File: src/rtl/clock_pattern_generator.sv
// Clock pattern generator: emits a gated CKP/CKN training burst, then a free-running clock pattern.
// Defining CLKGEN_TRACK_EN adds the o_track output, a copy of o_ckp.
module clock_pattern_generator #(
  parameter int WORD_W = 16,
  parameter int ON_UI  = 32,
  parameter int OFF_UI = 16,
  parameter int ITER   = 128
) (
  input  logic                       i_dig_clk,
  input  logic                       i_rst_n,
  input  logic                       i_start_clk_training,
  input  logic                       i_ltsm_in_reset,
  output logic [WORD_W-1:0]          o_ckp,
  output logic [WORD_W-1:0]          o_ckn,
  output logic                       o_done,
  output logic                       o_busy,
`ifdef CLKGEN_TRACK_EN
  output logic [$clog2(ITER+1)-1:0]  o_iter_cnt,
  output logic [WORD_W-1:0]          o_track
`else
  output logic [$clog2(ITER+1)-1:0]  o_iter_cnt
`endif
);

  localparam int PERIOD = ON_UI + OFF_UI;
  localparam int TOTAL  = PERIOD * ITER / WORD_W;
  localparam int SW     = $clog2(PERIOD + WORD_W);
  localparam int IW     = $clog2(ITER + 1);
  localparam int CW     = $clog2(TOTAL + 1);
  localparam int STEP_R = WORD_W % PERIOD;
  localparam int STEP_K = WORD_W / PERIOD;

  typedef enum logic [1:0] {IDLE, TRAIN, NORMAL} state_t;

  state_t            state_reg, state_next;
  logic              start_reg, armed_reg;
  logic              rise, fall;
  logic [SW-1:0]     phase_reg, phase_next, phase_sum, phase_adv;
  logic              wrap;
  logic [CW-1:0]     word_cnt_reg, word_cnt_next;
  logic [IW-1:0]     iter_cnt_reg, iter_cnt_next;
  logic [WORD_W-1:0] ckp_reg, ckp_next, ckn_reg, ckn_next;
  logic [WORD_W-1:0] train_ckp, train_ckn, normal_ckp;
  logic              done_reg, done_next, busy_reg, busy_next;

  // armed_reg blocks a start level held high through reset from looking like an edge
  assign rise = i_start_clk_training & ~start_reg & armed_reg;
  assign fall = ~i_start_clk_training & start_reg;

  assign phase_sum = phase_reg + SW'(STEP_R);
  assign wrap      = phase_sum >= SW'(PERIOD);
  assign phase_adv = wrap ? phase_sum - SW'(PERIOD) : phase_sum;

  for (genvar gi = 0; gi < WORD_W; gi++) begin : g_ui
    logic [SW-1:0] ui_sum, ui_pos;
    assign ui_sum         = phase_reg + SW'(gi);
    assign ui_pos         = ui_sum % SW'(PERIOD);
    assign train_ckp[gi]  = (ui_pos < SW'(ON_UI)) & ~ui_pos[0];
    assign train_ckn[gi]  = (ui_pos < SW'(ON_UI)) & ui_pos[0];
    assign normal_ckp[gi] = ((gi % 2) == 0);
  end

  always_ff @(posedge i_dig_clk) begin
    if (!i_rst_n) begin
      state_reg    <= IDLE;
      start_reg    <= 1'b0;
      armed_reg    <= ~i_start_clk_training;
      phase_reg    <= '0;
      word_cnt_reg <= '0;
      iter_cnt_reg <= '0;
      ckp_reg      <= '0;
      ckn_reg      <= '0;
      done_reg     <= 1'b0;
      busy_reg     <= 1'b0;
    end else begin
      state_reg    <= state_next;
      start_reg    <= i_start_clk_training;
      armed_reg    <= armed_reg | ~i_start_clk_training;
      phase_reg    <= phase_next;
      word_cnt_reg <= word_cnt_next;
      iter_cnt_reg <= iter_cnt_next;
      ckp_reg      <= ckp_next;
      ckn_reg      <= ckn_next;
      done_reg     <= done_next;
      busy_reg     <= busy_next;
    end
  end

  always_comb begin
    state_next = state_reg;
    case (state_reg)
      IDLE:    if (rise && !i_ltsm_in_reset) state_next = TRAIN;
      TRAIN: begin
        if (i_ltsm_in_reset)                   state_next = IDLE;
        else if (word_cnt_reg == CW'(TOTAL))   state_next = NORMAL;
      end
      NORMAL:  if (i_ltsm_in_reset) state_next = IDLE;
      default: state_next = IDLE;
    endcase
  end

  // Outputs are computed from the next state so they line up with it after the edge
  always_comb begin
    ckp_next      = '0;
    ckn_next      = '0;
    busy_next     = 1'b0;
    phase_next    = '0;
    word_cnt_next = '0;
    iter_cnt_next = '0;
    done_next     = done_reg & ~fall;
    case (state_next)
      TRAIN: begin
        ckp_next      = train_ckp;
        ckn_next      = train_ckn;
        busy_next     = 1'b1;
        phase_next    = phase_adv;
        word_cnt_next = word_cnt_reg + CW'(1);
        iter_cnt_next = iter_cnt_reg + IW'(STEP_K) + IW'(wrap);
      end
      NORMAL: begin
        ckp_next      = normal_ckp;
        ckn_next      = ~normal_ckp;
        iter_cnt_next = iter_cnt_reg;
        if (state_reg == TRAIN) done_next = 1'b1;
      end
      default: done_next = 1'b0;
    endcase
  end

  assign o_ckp      = ckp_reg;
  assign o_ckn      = ckn_reg;
  assign o_done     = done_reg;
  assign o_busy     = busy_reg;
  assign o_iter_cnt = iter_cnt_reg;
`ifdef CLKGEN_TRACK_EN
  assign o_track    = ckp_reg;
`endif

endmodule

File: config.mk
export PLATFORM = ihp-sg13g2
export DESIGN_NAME = clock_pattern_generator
export DESIGN_NICKNAME = d
export VERILOG_FILES = /design/src/rtl/clock_pattern_generator.sv
export SDC_FILE = /design/constraint.sdc
export NUM_CORES = 1
export LEC_CHECK = 0
export ABC_CLOCK_PERIOD_IN_PS = 1500
export BUFFER_PORTS_ARGS = -buffer_cell sg13g2_buf_4
export CAP_MARGIN = 20
export CORE_MARGIN = 20
export CORE_UTILIZATION = 25
export CTS_CLUSTER_DIAMETER = 100
export DETAILED_ROUTE_END_ITERATION = 8
export GPL_ROUTABILITY_DRIVEN = 0
export PLACE_DENSITY = 0.52
export SLEW_MARGIN = 20
export SYNTH_ARGS = -nofsm -noshare
export SYNTH_HDL_FRONTEND = slang
export SYNTH_SLANG_ARGS = --single-unit
File: constraint.sdc
create_clock -name i_dig_clk -period 1.5 [get_ports i_dig_clk]
set_clock_uncertainty 0.2 [all_clocks]
set_input_delay 0.225 -clock i_dig_clk [delete_from_list [all_inputs] [get_ports i_dig_clk]]
set_output_delay 0.225 -clock i_dig_clk [all_outputs]
set_load 0.01 [all_outputs]
==> key figures, run 1 <==
Clock network
  • Htree depth: 2
  • Root buf cell: buf_4
  • CTS tree: done
  • CTS Sinks: 25
  • Clock buffer count from CTS: 5
  • Clock Latency Late Sink: 0.20 ns
  • Clock Tree Buf Depth: 2
  • Clk pin slew, worst setup/hold paths: 0.05 ns
  • Post-CTS Setup Bufs: 0

Routing
  • Post-Route WL: 4235 um
  • Vias per cell: 4.581
  • Drt drc: 0
  • DRT Metal2 WL: 2512 um
  • Initial drt markers: 35
  • Final ANT Viol Nets: 0
  • DR pass1 iterations: 2
  • Wire per inst: 20.17 um
  • WL Metal3: 1720 um
  • Routed wl Metal4: 3 um
  • DR vias: 962

Synth
  • Sequential fraction of the synthesis area: 0.4978
  • Post-synth top flop: dfrbpq_1
  • Seq cells post-synth: 25
  • Share of the synthesized area in the top cell type: 0.4978
  • Mapped Cells: between 150 and 200
  • Post-Syn Area: between 2000 and 2500 sq um
  • Avg Cell Area, Syn: 15.67 sq um
  • Area contributors post-synth: dfrbpq_1 (50%), buf_1 (9.7%), nor2_1 (3.8%)
  • Post-synthesis cell type count: 33
  • Most numerous cell in the Yosys netlist: buf_1
  • Cell taking the most area after synthesis: dfrbpq_1
  • Synth top cells by count: buf_1 (33), dfrbpq_1 (25), nor2_1 (13)
  • Warning count from the yosys run: 1

Power and ir drop
  • Combinational share of power: 0.063
  • Leak: 403.5 nW
  • VDD IR max: 0.002293 V
  • Clock power share: 0.220
  • Switching Share: 0.1551
  • NetSw: 0.0001965 W
  • Int Pwr: 0.001070 W
  • Sequential Power Share: 0.717
  • Pwr Density: 408.6 nW/um^2

GRT
  • Vias in the first global route: 1024
  • Largest net degree at the start of global routing: 9
  • First-pass GRT wire length: between 6000 and 7000 um
  • Antenna violations before repair: 0
  • Grt ovf: 0
  • GRT Resource Usage Total: 0.03144

Setup path
  • CP delay by family, top: simple AND/OR/NAND/NOR gates
  • CP arrival: 1.33 ns
  • CP endpoint kind: register
  • Worst r2r src: o_busy$_SDFF_PN0_
  • CP required: ~1.4 ns
  • Crit-path max FO: 5
  • Worst R2R End: o_iter_cnt[1]$_SDFFE_PN0N_
  • R2R setup slack: 0.15 ns
  • Crit path buf inv count: 2
  • Slowest stage delay, CP: 0.35 ns
  • Worst r2r path cells: 6
  • CP Launch Type: input pin
  • Slowest CP cell: dlygate4sd3_1
  • Critical path class: input pin to register
  • CP cell instances: dlygate4sd3_1 -> buf_4 -> nor2b_1 -> a21oi_1 -> or2_2 -> or4_1 -> nand2_1

Timing
  • Slew @ Worst Pin: 0.1572 ns
  • Fin worst setup slack: 0.05481 ns
  • Minimum clock period: 1.445 ns
  • Slew Viols, Final: 0
  • Final hold violations: 0
  • Final Cycle Share: 0.9635
  • FMAX: 0.6920 GHz
  • RSZ-0062 raised after global routing: false
  • Final setup viols: 0
  • Max-fanout violation count: 0
  • Slew headroom: 0.9373
  • Setup tns final: 0 ns

Final layout
  • Final Core Density: 0.3318
  • Final-stage net count: 213
  • Fin area: a little over 3000 sq um
  • Area grow syn2layout: 26.03%
  • Non-filler cells, final: 210
  • Ant diodes: 0
  • FILL cells: slightly above 600
  • Multi-input gate area: 919.9 sq um
  • FF+latch area: about 1200 sq um
  • Share of layout cells above drive strength 1: 0.2238
  • Max reg flops: 9

Die
  • Num rows: 25
  • Chip Width: 139.2 um
  • I/O pins: 46
  • Die Span Y: approximately 140 um
  • # Taps: 0
  • Die Area: a little under 20000 sq um
  • Initial Util: 0.2633
  • Core area: 9344 sq um

Place
  • Setup WS pre-CTS: 0.1445 ns
  • Hpwl dp: 3532 um
  • Area after DPL: roughly 3000 sq um
  • Number of port buffers: 29
  • Placed cells: just under 200

Hold path
  • Worst Hold Class: input pin to register
  • Hold Path End: state_reg[1]$_SDFF_PN0_
  • Worst Hold Launch: i_ltsm_in_reset
  • Hold Path Stages: 3

Run status
  • Status: complete, no violations

Job
  • # Max-Cap Violations: 0
worst max-delay path by stage:
stage	start	endpoint	slack, ns	cells past startpoint
after floorplan	o_busy$_SDFF_PN0_	o_iter_cnt[2]$_SDFFE_PN0N_	0.17	6
after global routing	i_start_clk_training	o_iter_cnt[7]$_SDFFE_PN0N_	0.003	7
after global placement	o_busy$_SDFF_PN0_	o_iter_cnt[2]$_SDFFE_PN0N_	0.17	6
after CTS	i_start_clk_training	o_iter_cnt[2]$_SDFFE_PN0N_	0.03	7
final	i_start_clk_training	o_iter_cnt[6]$_SDFFE_PN0N_	0.05	7
after detailed placement	o_busy$_SDFF_PN0_	o_iter_cnt[1]$_SDFFE_PN0N_	0.14	6
worst register-to-register path, stage by stage, from the launching register on:
cell	delay, ns
dfrbpq_1	0.23
nor2b_2	0.15
nand4_1	0.12
o21ai_1	0.15
buf_1	0.20
or3_1	0.13
a21oi_2	0.05
area by class of cell:
cell class / instances / share of cell area
sequential: 25 / 0.3950
multi-input combinational: 89 / 0.2967
timing repair buffer: 40 / 0.1709
tie: 41 / 0.09596
clock buffer: 5 / 0.02341
inverter: 7 / 0.01287
clock inverter: 3 / 0.005266
cell families after synthesis:
kind of cell | after synthesis | synth area share
AND/OR/NAND/NOR | 62 | 0.2389
buffers and inverters | 41 | 0.1232
flip-flops | 25 | 0.4978
AO/OA/AOI/OAI | 18 | 0.08111
XOR/XNOR | 9 | 0.05310
other | 2 | 0.005900
what timing repair did:
action / CTS / global route
hold buffers: 3 / 0
endpoints found under the hold margin: 2 / 0
endpoints found under the setup margin: 0 / 8
resized for setup: 0 / 2
cell usage in the layout (no fill, tap or decap), types with 2 or more instances in the layout:
master,count
buf_4,34
dfrbpq_1,25
tiehi,25
tielo,16
nor2_1,13
nand2_1,11
inv_1,9
o21ai_1,8
nor2b_1,7
buf_1,7
a21oi_2,5
xnor2_1,5
nand3_1,4
xor2_1,4
nor3_1,4
or3_1,4
nand4_1,3
nand2b_1,3
dlygate4sd3_1,3
a21o_1,2
a21oi_1,2
or2_2,2
or4_1,2
routing by layer:
layer,share of wire,global-route usage
Metal5,0,0
Metal4,0.00071,0
Metal3,0.41,0.04547
Metal2,0.59,0.08538
power groups by stage:
| stage | registers, W | clock network, W | logic [W] |
|---|---|---|---|
| after floorplan | 0.000922 | 0 | 0.0000499 |
| after global placement | 0.000921 | 0 | 0.0000716 |
| after detailed placement | 0.000921 | 0 | 0.0000717 |
| after CTS | 0.000908 | 0.000293 | 0.0000771 |
| after global routing | 0.000907 | 0.000318 | 0.0000879 |
| final | 0.000908 | 0.000279 | 0.0000795 |
through the flow:
stage	total power, W	hold WS [ns]
after floorplan	0.0009722	0.04583
after global placement	0.0009926	0.06480
after detailed placement	0.0009928	0.06510
after CTS	0.001278	0.05129
after global routing	0.001313	0.04867
final	0.001267	0.06194
Note: power is estimated with default switching activity, not from simulation.
==> run 2, diff against run 1 <==
Settings changed: CORE_UTILIZATION 25 to 30, PLACE_DENSITY 0.52 to not set, PLACE_DENSITY_LB_ADDON set to 0.1.
==> run 2 against run 1 <==
Effect of this change: power about the same; fmax increased by 0.65%; worst hold slack got worse by 0.047 ns; sequential power about the same; wire length increased by 1.8%; critical path type unchanged; critical endpoint is now o_iter_cnt[7]$_SDFFE_PN0N_.
==> key figures, run 2 (same netlist as run 1, synthesis figures left out) <==
Timing
  • Setup tns final: 0 ns (unchanged)
  • Final setup viols: 0 (unchanged)
  • Max-fanout violation count: 0 (unchanged)
  • FMAX: 0.6964 GHz (+0.65%)
  • Minimum clock period: 1.436 ns (-0.009274 ns)
  • Slew Viols, Final: 0 (unchanged)
  • Final Cycle Share: 0.9573 (-0.006182)
  • RSZ-0062 raised after global routing: true
  • Slew @ Worst Pin: 0.1607 ns (+0.003531 ns)
  • Final hold violations: 0 (unchanged)
  • Slew headroom: 0.9359 (-0.001408)

Routing
  • DRT Metal2 WL: 2416 um (-3.8%)
  • Wire per inst: 20.83 um (+3.3%)
  • Post-Route WL: 4312 um (+1.8%)
  • Initial drt markers: 29 (-17%)
  • Final ANT Viol Nets: 0 (unchanged)
  • Routed wl Metal4: 31 um (+930%)
  • DR vias: 965 (+0.31%)
  • WL Metal3: 1863 um (+8.3%)
  • Drt drc: 0 (unchanged)
  • DR pass1 iterations: 3 (+1)
  • Top Metal Used: Metal4
  • Vias per cell: 4.662 (+1.8%)

Setup path
  • Critical path class: input pin to register
  • CP arrival: 1.32 ns (about the same)
  • CP endpoint kind: register
  • Worst r2r path cells: 6 (unchanged)
  • CP Launch Type: input pin
  • CP required: 1.38 ns (about the same)
  • Crit-path max FO: 4 (-1)

Hold path
  • Worst Hold Class: input pin to register
  • Hold Path Stages: 3 (unchanged)

Die
  • # Taps: 0 (unchanged)
  • Die Span Y: 130.6 um (-6.2%)
  • Chip Width: 130.6 um (-6.2%)
  • Initial Util: 0.3136 (+0.05030)
  • Num rows: 23 (-8.0%)
  • Die Area: 17050 sq um (-12%)
  • I/O pins: 46 (unchanged)
  • Core area: 7845 sq um (-16%)

Final layout
  • Non-filler cells, final: 207 (-1.4%)
  • Ant diodes: 0 (unchanged)
  • FILL cells: 510 (-18%)
  • Share of layout cells above drive strength 1: 0.2271 (+0.003244)
  • Final Core Density: 0.3932 (+0.06131)
  • Max reg flops: 9 (unchanged)
  • Commonest cells after routing, fill and taps aside: buf_4 (34), dfrbpq_1 (25), tiehi (25), tielo (16), nor2_1 (13)
  • FF+latch area: 1225 sq um (unchanged)
  • Most common cell after layout, fill and taps aside: buf_4
  • Area grow syn2layout: 25.37%
  • Multi-input gate area: 918.1 sq um (-0.20%)
  • Final-stage net count: 210 (-1.4%)

Power and ir drop
  • Pwr Density: 411.0 nW/um^2 (+0.57%)
  • Switching Share: 0.1565 (+0.001381)
  • Int Pwr: 0.001069 W (-0.11%)
  • NetSw: 0.0001984 W (+0.94%)
  • Leak: 309.6 nW (-23%)
  • Clock power share: 0.221 (about the same)
  • PnR Total Power: 0.001268 W (about the same)
  • VDD IR max: 0.002663 V (+16%)
  • Sequential Power Share: 0.717 (about the same)
  • Combinational share of power: 0.062 (about the same)

Run status
  • Status: complete, no violations

Clock network
  • CTS tree: done
  • Htree depth: 2 (unchanged)
  • Root buf cell: buf_4
  • CTS Sinks: 25 (unchanged)
  • Clock Latency Late Sink: 0.20 ns (about the same)
  • Clock Tree Buf Depth: 2 (unchanged)
  • Clock buffer count from CTS: 5 (unchanged)
  • Post-CTS Setup Bufs: 0 (unchanged)
  • Clk pin slew, worst setup/hold paths: 0.05 ns (about the same)

GRT
  • Largest net degree at the start of global routing: 9 (unchanged)
  • GRT Resource Usage Total: 0.03651 (+0.005073)
  • Vias in the first global route: 1019 (-0.49%)
  • Antenna violations before repair: 0 (unchanged)
  • First-pass GRT wire length: 6746 um (+2.4%)
  • Grt ovf: 0 (unchanged)

Place
  • Number of port buffers: 29 (unchanged)
  • Placed cells: 197 (-1.0%)
  • Hpwl dp: 3581 um (+1.4%)

Job
  • # Max-Cap Violations: 0 (unchanged)
[run 2: critical path, stage by stage]
cell and delay [ns]:
dlygate4sd3_1 0.35, buf_4 0.09, nor2b_1 0.12, a21oi_1 0.12, or2_1 0.17, or4_1 0.21
nand2_1 0.04
[run 2: cell type report]
type / count / area share
Clock buffer: 5 / 0.02353
Sequential cell: 25 / 0.3971
Timing Repair Buffer: 37 / 0.1671
Tie cell: 41 / 0.09647
Inverter: 7 / 0.01294
Clock inverter: 3 / 0.005294
Multi-Input combinational cell: 89 / 0.2976
[run 2: worst paths after layout]
check | startpoint | to | slack (ns)
min | i_rst_n | armed_reg$_DFF_P_ | 0.02
max reg2reg | o_busy$_SDFF_PN0_ | o_iter_cnt[5]$_SDFFE_PN0N_ | 0.19
max | i_start_clk_training | o_iter_cnt[7]$_SDFFE_PN0N_ | 0.06
min reg2reg | phase_reg[4]$_SDFFE_PN0P_ | phase_reg[4]$_SDFFE_PN0P_ | 0.07
[run 2: stage by stage]
step	hold WS, ns	instance area, sq um	setup slack (ns)
2_1_floorplan	0.04583	2743	0.1723
3_3_place_gp	0.05866	2961	0.1984
3_5_place_dp	0.06523	2961	0.1670
4_1_cts	0.005550	3083	0.01223
5_1_grt	0.007079	3084	-0.004339
6_report	0.01514	3084	0.06408
[run 2: metal layers]
layer	global-route usage	vias to the layer above
Metal4	0	0
Metal5	0	-
Metal1	-	561
Metal3	0.05928	5
Metal2	0.09066	399
[run 2: what timing repair did]
| action | in CTS | in global routing |
|---|---|---|
| gates resized for setup | 0 | 1 |
| hold endpoints to repair | 2 | 0 |
| hold buffers | 2 | 0 |
| endpoints found under the setup margin | 0 | 7 |
[run 2: power by group through the flow]
stage / Clock, W / Combinational (W) / Sequential (W)
after floorplan: 0 / 0.0000499 / 0.000922
after global placement: 0 / 0.0000714 / 0.000921
after detailed placement: 0 / 0.0000717 / 0.000921
after CTS: 0.000298 / 0.0000752 / 0.000908
after global routing: 0.000322 / 0.0000866 / 0.000907
final: 0.000281 / 0.0000785 / 0.000909
==> run 3, diff against run 2 <==
--- a/config.mk
+++ b/config.mk
@@ -11,3 +11,3 @@
 export CORE_MARGIN = 20
-export CORE_UTILIZATION = 30
+export CORE_UTILIZATION = 52
 export CTS_CLUSTER_DIAMETER = 100
==> constraint.sdc (replaced) <==
create_clock -name i_dig_clk -period 1.5 [get_ports i_dig_clk]
set_clock_uncertainty 0.2 [all_clocks]
set_input_delay 0.3 -clock i_dig_clk [delete_from_list [all_inputs] [get_ports i_dig_clk]]
set_output_delay 0.3 -clock i_dig_clk [all_outputs]
set_load 0.01 [all_outputs]
==> run 3 against run 2 <==
Effect of this change: clock power fell by 26%; critical path depth is 1 lower; sequential share of layout area is 0.88 points higher; final area shrank 2.2%.
==> key figures, run 3 (same netlist as run 1, synthesis figures left out) <==
Die
  • I/O pins: 46 (unchanged)
  • # Taps: 0 (unchanged)
  • Core area: 4380 sq um (-44%)
  • Die Span Y: 108.8 um (-17%)
  • Chip Width: 108.8 um (-17%)
  • Num rows: 17 (-26%)
  • Die Area: 11830 sq um (-31%)
  • Initial Util: 0.5617 (+0.2481)

Clock network
  • Hold-fix buffers, CTS: 0 (-2)
  • Resized cells post-CTS: 0 (unchanged)
  • CTS Sinks: 25 (unchanged)
  • Htree depth: 2 (unchanged)
  • Clock Tree Buf Depth: 2 (unchanged)
  • CTS tree: done
  • Root buf cell: buf_2
  • Clock buffer count from CTS: 5 (unchanged)
  • Clock Latency Late Sink: 0.20 ns (about the same)
  • Clk pin slew, worst setup/hold paths: 0.07 ns (+0.02 ns)
  • Post-CTS Setup Bufs: 0 (unchanged)

Routing
  • DR pass1 iterations: 4 (+1)
  • Drt drc: 0 (unchanged)
  • WL Metal3: 1937 um (+4.0%)
  • Wire per inst: 19.14 um (-8.1%)
  • Initial drt markers: 44 (+52%)
  • DRT Metal2 WL: 1927 um (-20%)
  • Final ANT Viol Nets: 0 (unchanged)
  • Post-Route WL: 3942 um (-8.6%)
  • Vias per cell: 4.748 (+1.8%)
  • Routed wl Metal4: 78 um (+150%)
  • DR vias: 978 (+1.3%)

Setup path
  • Worst r2r src: o_busy$_SDFF_PN0_
  • CP arrival: 1.28 ns (-0.04 ns)
  • Crit-path max FO: 8 (+4)
  • CP required: 1.39 ns (about the same)
  • Worst r2r path cells: 6 (unchanged)
  • R2R setup slack: 0.11 ns (-0.08 ns)
  • Worst R2R End: o_iter_cnt[4]$_SDFFE_PN0N_
  • CP endpoint kind: register
  • CP Launch Type: register
  • Critical path class: register to register

Place
  • Placed cells: 198 (+0.51%)
  • Hpwl dp: 3306 um (-7.7%)
  • Number of port buffers: 29 (unchanged)

GRT
  • Antenna violations before repair: 0 (unchanged)
  • Grt ovf: 0 (unchanged)
  • Largest net degree at the start of global routing: 9 (unchanged)
  • First-pass GRT wire length: 6062 um (-10%)
  • GRT Resource Usage Total: 0.04694 (+0.01043)
  • Vias in the first global route: 943 (-7.5%)

Final layout
  • Most common cell after layout, fill and taps aside: buf_4
  • Area grow syn2layout: 22.64%
  • Max reg flops: 9 (unchanged)
  • Final-stage net count: 209 (-0.48%)
  • Share of layout cells above drive strength 1: 0.2282 (+0.001102)
  • Commonest cells after routing, fill and taps aside: buf_4 (29), dfrbpq_1 (25), tiehi (25), tielo (16), nor2_1 (13)
  • Ant diodes: 0 (unchanged)
  • Non-filler cells, final: 206 (-0.48%)

Timing
  • RSZ-0062 raised after global routing: false
  • Setup tns final: 0 ns (unchanged)
  • Final hold violations: 0 (unchanged)
  • Final setup viols: 0 (unchanged)
  • Slew @ Worst Pin: 0.1679 ns (+0.007177 ns)
  • FMAX: 0.7215 GHz (+3.6%)
  • Max-fanout violation count: 0 (unchanged)
  • Final Cycle Share: 0.9241 (-0.03322)
  • Slew Viols, Final: 0 (unchanged)
  • Minimum clock period: 1.386 ns (-0.04984 ns)
  • Slew headroom: 0.9330 (-0.002862)

Run status
  • Status: complete, no violations

Power and ir drop
  • PnR Total Power: 0.001184 W (-6.6%)
  • Pwr Density: 392.6 nW/um^2 (-4.5%)
  • VDD IR max: 0.001915 V (-28%)
  • Leak: 102.3 nW (-67%)

Job
  • # Max-Cap Violations: 0 (unchanged)

Hold path
  • Hold Path End: armed_reg$_DFF_P_
  • Worst Hold Class: input pin to register
  • Worst Hold Launch: i_start_clk_training
  • Hold Path Stages: 2 (-1)
==> run 3: power by group <==
group	switching [W]	internal, W
Combinational	0.0000429	0.0000307
Sequential	0.00000355	0.000899
Clock	0.000135	0.0000730
Total	0.000182	0.00100
==> run 3: final cells by class <==
type | instances | area (sq um)
fill | 211 | 1363
tie | 41 | 297.6
multi-input combinational | 89 | 918.1
timing repair buffer | 36 | 475.4
sequential | 25 | 1225
clock buffer | 5 | 45.36
inverter | 7 | 39.92
clock inverter | 3 | 16.33
==> run 3: per-stage QoR <==
stage          utilization  setup slack [ns]  hold WS (ns)  area, sq um
2_1_floorplan            -            0.1584       0.04583         2743
3_3_place_gp        0.6744            0.1546       0.05781         2954
3_5_place_dp        0.6744            0.1273       0.06155         2954
4_1_cts             0.6885           0.07403       0.03396         3016
5_1_grt             0.6889          0.006029       0.01441         3017
6_report            0.6889            0.1139       0.04383         3017
==> run 3: layer usage <==
metal | share of wire | global-route usage | vias up
Metal1 | - | - | 556
Metal5 | 0 | 0 | -
Metal4 | 0.020 | 0.002816 | 0
Metal3 | 0.49 | 0.08244 | 12
Metal2 | 0.49 | 0.1054 | 410
==> run 3: worst max-delay path, cell delays in order, from the launching register on <==
cell and delay (ns):
dfrbpq_1 0.25, nor2b_2 0.15, nand4_1 0.12, o21ai_1 0.18
buf_1 0.19, or3_1 0.14, a21oi_2 0.05
==> run 3: worst max-delay path by stage <==
stage / to / startpoint
floorplan: o_iter_cnt[6]$_SDFFE_PN0N_ / i_ltsm_in_reset
global placement: o_iter_cnt[6]$_SDFFE_PN0N_ / i_start_clk_training
detailed placement: o_iter_cnt[4]$_SDFFE_PN0N_ / i_ltsm_in_reset
CTS: o_ckp[12] / o_ckp[0]$_SDFF_PN0_
global route: o_iter_cnt[3]$_SDFFE_PN0N_ / o_busy$_SDFF_PN0_
finish: o_iter_cnt[4]$_SDFFE_PN0N_ / o_busy$_SDFF_PN0_
